[src/rtl/uart_pkg.sv]
// Shared definitions for the UART transmitter and receiver.
//   uart_state_t       : frame state encoding (IDLE..STOP = 0..4), common to TX and RX
//   DATA_BITS          : payload bits per frame
//   OVERSAMPLE_DEFAULT : default clock cycles per bit
//   parity_bit()       : even/odd parity of a data byte
package uart_pkg;

    typedef enum logic [2:0] {
        IDLE   = 3'd0,
        START  = 3'd1,
        DATA   = 3'd2,
        PARITY = 3'd3,
        STOP   = 3'd4
    } uart_state_t;

    localparam int unsigned DATA_BITS          = 8;
    localparam int unsigned OVERSAMPLE_DEFAULT = 16;

    // Even parity is the XOR of the data; odd parity is its inverse.
    function automatic logic parity_bit(input logic [DATA_BITS-1:0] data, input logic odd);
        return (^data) ^ odd;
    endfunction

endpackage

[src/rtl/uart_transmitter_if.sv]
// Byte handshake between a data source and the UART transmitter.
//   TX_Data  : byte to send, held by the source until accepted
//   Valid_tx : TX_Data is valid
//   Ready_tx : transmitter holding buffer is empty
// A transfer happens on any clock edge where Valid_tx & Ready_tx.
interface uart_transmitter_if;

    logic [uart_pkg::DATA_BITS-1:0] TX_Data;
    logic                           Valid_tx;
    logic                           Ready_tx;

    modport master (output TX_Data, output Valid_tx, input Ready_tx);
    modport slave  (input TX_Data, input Valid_tx, output Ready_tx);

endinterface

[src/rtl/uart_bit_timer.sv]
// Bit-period timer: free-running counter 0..OVERSAMPLE-1 with synchronous clear.
//   clk      : clock
//   reset    : synchronous, active-high
//   clear    : synchronous clear, holds the counter at 0
//   bit_done : high in the last cycle of each bit period
module uart_bit_timer #(
    parameter int unsigned OVERSAMPLE = 16
) (
    input  logic clk,
    input  logic reset,
    input  logic clear,
    output logic bit_done
);

    localparam int unsigned CNT_W = (OVERSAMPLE > 1) ? $clog2(OVERSAMPLE) : 1;
    localparam logic [CNT_W-1:0] LAST = CNT_W'(OVERSAMPLE - 1);

    logic [CNT_W-1:0] count;

    always_ff @(posedge clk) begin
        if (reset || clear) begin
            count <= '0;
        end else if (count == LAST) begin
            count <= '0;
        end else begin
            count <= count + CNT_W'(1);
        end
    end

    assign bit_done = (count == LAST);

endmodule

[src/rtl/uart_transmitter.sv]
// UART transmitter: start, 8 data bits LSB-first, optional parity, stop.
// Each bit lasts exactly OVERSAMPLE clock cycles. A one-entry holding buffer
// lets the next byte be accepted while the current frame is on the line.
//   clk      : clock and bit-timing reference
//   reset    : synchronous, active-high; aborts any frame in progress
//   tx_bus   : byte handshake (TX_Data / Valid_tx / Ready_tx)
//   TXD      : registered serial line, idles high
//   Busy_tx  : high while a frame is on the line
//   Done_tx  : one-cycle pulse in the last cycle of a stop bit
module uart_transmitter
    import uart_pkg::*;
#(
    parameter int unsigned OVERSAMPLE = OVERSAMPLE_DEFAULT,
    parameter bit          PARITY_EN  = 1'b1,
    parameter bit          PARITY_ODD = 1'b0
) (
    input  logic                clk,
    input  logic                reset,
    uart_transmitter_if.slave   tx_bus,
    output logic                TXD,
    output logic                Busy_tx,
    output logic                Done_tx
);

    localparam logic [2:0] LAST_BIT = 3'(DATA_BITS - 1);

    uart_state_t          state;
    logic [DATA_BITS-1:0] buf_data;
    logic [DATA_BITS-1:0] shift;
    logic                 buf_full;
    logic [2:0]           bit_index;
    logic                 txd_q;
    logic                 busy_q;
    logic                 bit_done;
    logic                 accept;
    logic                 load;

    // Ready depends only on registered state, never on Valid_tx.
    assign tx_bus.Ready_tx = !buf_full;
    assign accept          = tx_bus.Valid_tx && !buf_full;
    // The shifter is loaded from IDLE or straight out of the last stop cycle.
    assign load            = buf_full && ((state == IDLE) || ((state == STOP) && bit_done));

    assign TXD     = txd_q;
    assign Busy_tx = busy_q;
    assign Done_tx = (state == STOP) && bit_done;

    // Held clear in IDLE so the start bit begins a fresh bit period.
    uart_bit_timer #(
        .OVERSAMPLE (OVERSAMPLE)
    ) u_bit_timer (
        .clk      (clk),
        .reset    (reset),
        .clear    (state == IDLE),
        .bit_done (bit_done)
    );

    always_ff @(posedge clk) begin
        if (reset) begin
            state     <= IDLE;
            buf_data  <= '0;
            buf_full  <= 1'b0;
            shift     <= '0;
            bit_index <= '0;
            txd_q     <= 1'b1;
            busy_q    <= 1'b0;
        end else begin
            if (accept) begin
                buf_data <= tx_bus.TX_Data;
                buf_full <= 1'b1;
            end
            // accept and load are mutually exclusive: load needs a full buffer.
            if (load) begin
                shift     <= buf_data;
                bit_index <= '0;
                buf_full  <= 1'b0;
            end

            unique case (state)
                IDLE: begin
                    txd_q <= 1'b1;
                    if (load) begin
                        state  <= START;
                        txd_q  <= 1'b0;
                        busy_q <= 1'b1;
                    end
                end
                START: begin
                    if (bit_done) begin
                        state     <= DATA;
                        bit_index <= '0;
                        txd_q     <= shift[0];
                    end
                end
                DATA: begin
                    if (bit_done) begin
                        if (bit_index == LAST_BIT) begin
                            if (PARITY_EN) begin
                                state <= PARITY;
                                txd_q <= parity_bit(shift, PARITY_ODD);
                            end else begin
                                state <= STOP;
                                txd_q <= 1'b1;
                            end
                        end else begin
                            bit_index <= bit_index + 3'd1;
                            txd_q     <= shift[bit_index + 3'd1];
                        end
                    end
                end
                PARITY: begin
                    if (bit_done) begin
                        state <= STOP;
                        txd_q <= 1'b1;
                    end
                end
                STOP: begin
                    if (bit_done) begin
                        if (load) begin
                            state <= START;
                            txd_q <= 1'b0;
                        end else begin
                            state  <= IDLE;
                            txd_q  <= 1'b1;
                            busy_q <= 1'b0;
                        end
                    end
                end
                default: begin
                    state  <= IDLE;
                    txd_q  <= 1'b1;
                    busy_q <= 1'b0;
                end
            endcase
        end
    end

endmodule
[src/flat_wrapper.sv]
// flat-port wrapper written by rule: the top's interface ports become plain ports
module uart_transmitter_flat import uart_pkg::*;
#(
    parameter int unsigned OVERSAMPLE = OVERSAMPLE_DEFAULT,
    parameter bit          PARITY_EN  = 1'b1,
    parameter bit          PARITY_ODD = 1'b0
)
  (clk, reset, TXD, Busy_tx, Done_tx, tx_bus_TX_Data, tx_bus_Valid_tx, tx_bus_Ready_tx);
  uart_transmitter_if tx_bus_i ();
  input  logic clk;
  input  logic reset;
  output logic TXD;
  output logic Busy_tx;
  output logic Done_tx;
  input wire logic [$bits(tx_bus_i.TX_Data)-1:0] tx_bus_TX_Data;
  input wire logic [$bits(tx_bus_i.Valid_tx)-1:0] tx_bus_Valid_tx;
  output wire logic [$bits(tx_bus_i.Ready_tx)-1:0] tx_bus_Ready_tx;
  assign tx_bus_i.TX_Data = tx_bus_TX_Data;
  assign tx_bus_i.Valid_tx = tx_bus_Valid_tx;
  assign tx_bus_Ready_tx = tx_bus_i.Ready_tx;
  uart_transmitter #(.OVERSAMPLE(OVERSAMPLE), .PARITY_EN(PARITY_EN), .PARITY_ODD(PARITY_ODD)) u_core (.clk(clk), .reset(reset), .tx_bus(tx_bus_i), .TXD(TXD), .Busy_tx(Busy_tx), .Done_tx(Done_tx));
endmodule
[config.mk]
export PLATFORM = asap7
export DESIGN_NAME = uart_transmitter_flat
export DESIGN_NICKNAME = d
export VERILOG_FILES = /design/src/rtl/uart_pkg.sv /design/src/rtl/uart_transmitter_if.sv /design/src/rtl/uart_bit_timer.sv /design/src/rtl/uart_transmitter.sv /design/src/flat_wrapper.sv
export SDC_FILE = /design/constraint.sdc
export NUM_CORES = 1
export LEC_CHECK = 0
export ABC_AREA = 1
export BUFFER_PORTS_ARGS = -buffer_cell BUFx2_ASAP7_75t_R
export CORE_MARGIN = 2
export CORE_UTILIZATION = 50
export CORNER = WC
export DETAILED_ROUTE_END_ITERATION = 7
export GPL_ROUTABILITY_DRIVEN = 0
export GPL_TIMING_DRIVEN = 0
export HOLD_SLACK_MARGIN = 5.0
export PLACE_DENSITY = 0.66
export SYNTH_ARGS = -nofsm -noshare
export SYNTH_HDL_FRONTEND = slang
export SYNTH_SLANG_ARGS = --single-unit
[constraint.sdc]
# times in ps, capacitances in fF
create_clock -name clk -period 435 [get_ports clk]
set_clock_uncertainty 20 [all_clocks]
set_input_delay 21.75 -clock clk [delete_from_list [all_inputs] [get_ports clk]]
set_output_delay 21.75 -clock clk [all_outputs]
set_load 1 [all_outputs]
==> results.md <==
- Worst Path Arrival: approximately 450 ps
- Initial Util: 0.5360
- Worst Tran Pin Value: 115.6 ps
- Average size of a mapped cell: 0.1267 um^2
- # fillers: 249
- Min Tclk post-route: 416.2 ps
- M4 WL: 29 um
- CP max stage delay: ~110 ps
- Final Hold Fails: 0
- # setup viols final: 0
- First-pass GRT wire length: between 600 and 700 um
- Buffers and inverters on the worst path: 2
- Sequential area share after synthesis: 0.3607
- Max Cap Viol: 0
- Die area: approximately 120 um^2
- DP HPWL: 301.2 um
- HP Class: in2reg
- Flops & latches, synth: 29
- M3 wire length: 173 um
- Drt via density: 6.008
- Core box area: 43.74 um^2
- Final TNS setup: 0 ps
- Req. time, crit path: 465 ps
- Slew Viols, Final: 0
- Routed WL: roughly 390 um
- CP max-delay cell: DFFHQNx1
- CTS-repair resized insts: 0
- Placed Area: 25.86 um^2
- Power Density: 8740 nW/um^2
- Crit. End Element: flip-flop
- Setup CP Type: reg2reg
- Share of cells above drive strength 1: 0.4009
- Total GRT Usage: 0.04199
- Post-place setup slack: approximately 23 ps
- Vias in the first global route: 1,493
- Leakage: 313.7 nW
- Hold WS: 10.97 ps
- Clock-pin slew on the worst setup and hold paths: 41 ps
- Chip Height: 10.85 um
- Crit path max-delay family: flip-flops
- Drt drc: 0
- Headroom to the max-slew limit: 0.6386
- Cell Area, Synth: ~23 um^2
- Status: complete, no violations
- Largest net degree at the start of global routing: 11
- Critical path peak fanout: 10
- Port Buffers: 14
- Area delta synth->final: 16.11%
- Mapped Nets: 196
- Clock Path Buffers: 2
- Sink Count: 29
- Pwr Total: 0.2379 mW
- Post-route insts no fill: 265
- Skew-Pair Late Insertion Delay: 74 ps
- FMAX: 2.403 GHz
- Total CTS buffers: 5
- Die X: 10.85 um
- Detailed Route Iter0 Violations: 64
- YS warnings: 1
- DR vias: 1,592
- DP Cell Count: about 250
- RSZ-0062 raised after global routing: no
- Post-route worst setup slack: 18.77 ps
- DRT Pass-1 Iters: 3
- Remaining Overflow, GRT: 0
- Antenna Violating Nets Remaining: 0
- Peak supply drop: about 1.7 mV
- Synth cell types: 24
- DR WL/cell: about 1.5 um
- Layout Nets: 228
- Number of core rows: 24
- Tcrit/Tclk final: 0.9568
- Wire length on M2: ~170 um
- TritonCTS clock tree: built
- Top-Level Pins: 15
- Clock root buffer: BUFx2
- Final core area utilization: 0.6223
- Critical path startpoint category: flip-flop
- Synthesized instance count: 185
- # H-tree levels: 2
- Post-route cell area: 27.22 um^2
- CP Cell Sequence: AND2x2 > INVx1 > AOI211x1 > INVx3 > OA21x2 > NAND2x1 > AOI21x1
- ANT cells: 0
final timing paths:
| kind | slack, ps | cells after the start | to | start |
|---|---|---|---|---|
| setup / recovery | 19 | 7 | u_core.bit_index[0]$_SDFF_PP0_ | u_core.state[0]$_SDFFE_PP0P_ |
| hold / removal | 11 | 5 | u_core.shift[0]$_SDFFE_PP0P_ | reset |
| setup reg to reg | 19 | 7 | u_core.bit_index[0]$_SDFF_PP0_ | u_core.state[0]$_SDFFE_PP0P_ |
| hold reg to reg | 69 | 1 | u_core.shift[0]$_SDFFE_PP0P_ | u_core.shift[0]$_SDFFE_PP0P_ |
Yosys cell counts:
| cell | number | area share |
|---|---|---|
| NAND2x2 | 2 | 0.012 |
| INVx3 | 1 | 0.0031 |
| AND2x2 | 7 | 0.026 |
| NAND2x1 | 16 | 0.060 |
| NOR2x1 | 12 | 0.045 |
| AOI211x1 | 1 | 0.0075 |
| BUFx2 | 12 | 0.037 |
| AO21x1 | 10 | 0.037 |
| NOR2x2 | 1 | 0.0062 |
| XOR2x2 | 8 | 0.055 |
| OAI21x1 | 7 | 0.035 |
| INVx2 | 1 | 0.0025 |
| INVx1 | 20 | 0.037 |
| DFFHQNx1 | 29 | 0.36 |
| AND3x1 | 6 | 0.022 |
| NOR3x1 | 4 | 0.027 |
| OA21x2 | 9 | 0.039 |
| OA211x2 | 9 | 0.045 |
| AO32x1 | 1 | 0.0050 |
| AND5x1 | 1 | 0.0050 |
| AOI22x1 | 2 | 0.012 |
| BUFx3 | 5 | 0.019 |
| OR3x1 | 3 | 0.011 |
| AOI21x1 | 18 | 0.090 |
area by class of cell:
cell class / count / area, um^2 / area share
Sequential cell: 29 / 8.456 / 0.3107
Multi-Input combinational cell: 117 / 12.67 / 0.4655
Buffer: 17 / 1.312 / 0.04821
Tap cell: 48 / 1.400 / 0.05142
Inverter: 22 / 1.006 / 0.03696
Timing Repair Buffer: 25 / 1.823 / 0.06695
Clock buffer: 7 / 0.5540 / 0.02035
layer usage:
metal	track usage	part of all wire
M6	0	0
M3	0.07739	0.45
M5	0.01500	0.029
M7	0	0
M2	0.09099	0.45
M4	0.02191	0.075
worst min-delay path, delay by kind of cell:
kind / cells / cell delay (ps)
AOI/OAI and AO/OA: 2 / 34
buffers and inverters: 3 / 74
repair_timing:
action | 4_1_cts | 5_1_grt
hold endpoints to repair | 14 | 0
setup buffers | 0 | 0
hold buffers | 11 | 0
logic make-up (layout without fill, tap and decap cells):
kind of cell    Yosys count  after routing  synth area share
xor+xnor                  8              8           0.05473
compound gates           57             57            0.2705
simple gates             52             52            0.2152
buf+inv                  39             71           0.09888
flops                    29             29            0.3607
placed cells by master (no fill, tap or decap), drive strengths merged:
master / count
AO32: 1
AOI211: 1
DFFHQN: 29
NOR3: 4
OAI21: 7
AO21: 10
NAND2: 18
AOI22: 2
OR3: 3
AOI21: 18
AND5: 1
OA21: 9
INV: 22
AND2: 7
NOR2: 13
AND3: 6
OA211: 9
XOR2: 8
BUF: 49
report_power, final:
part	leakage (nW)	internal, mW	switching, mW
Sequential	79.1	0.0856	0.0140
Combinational	227	0.0522	0.0512
Clock	7.54	0.0141	0.0205
state kept, by name, indices dropped and copies added, names as in the netlist:
| name | count |
|---|---|
| u_core.bit_index | 3 |
| u_core.Busy_tx | 1 |
| u_core.TXD | 1 |
| u_core.state | 3 |
| u_core.u_bit_timer.count | 4 |
| u_core.shift | 8 |
| u_core.buf_data | 8 |
| u_core.buf_full | 1 |
No activity file was read; power rests on OpenSTA's default activity.
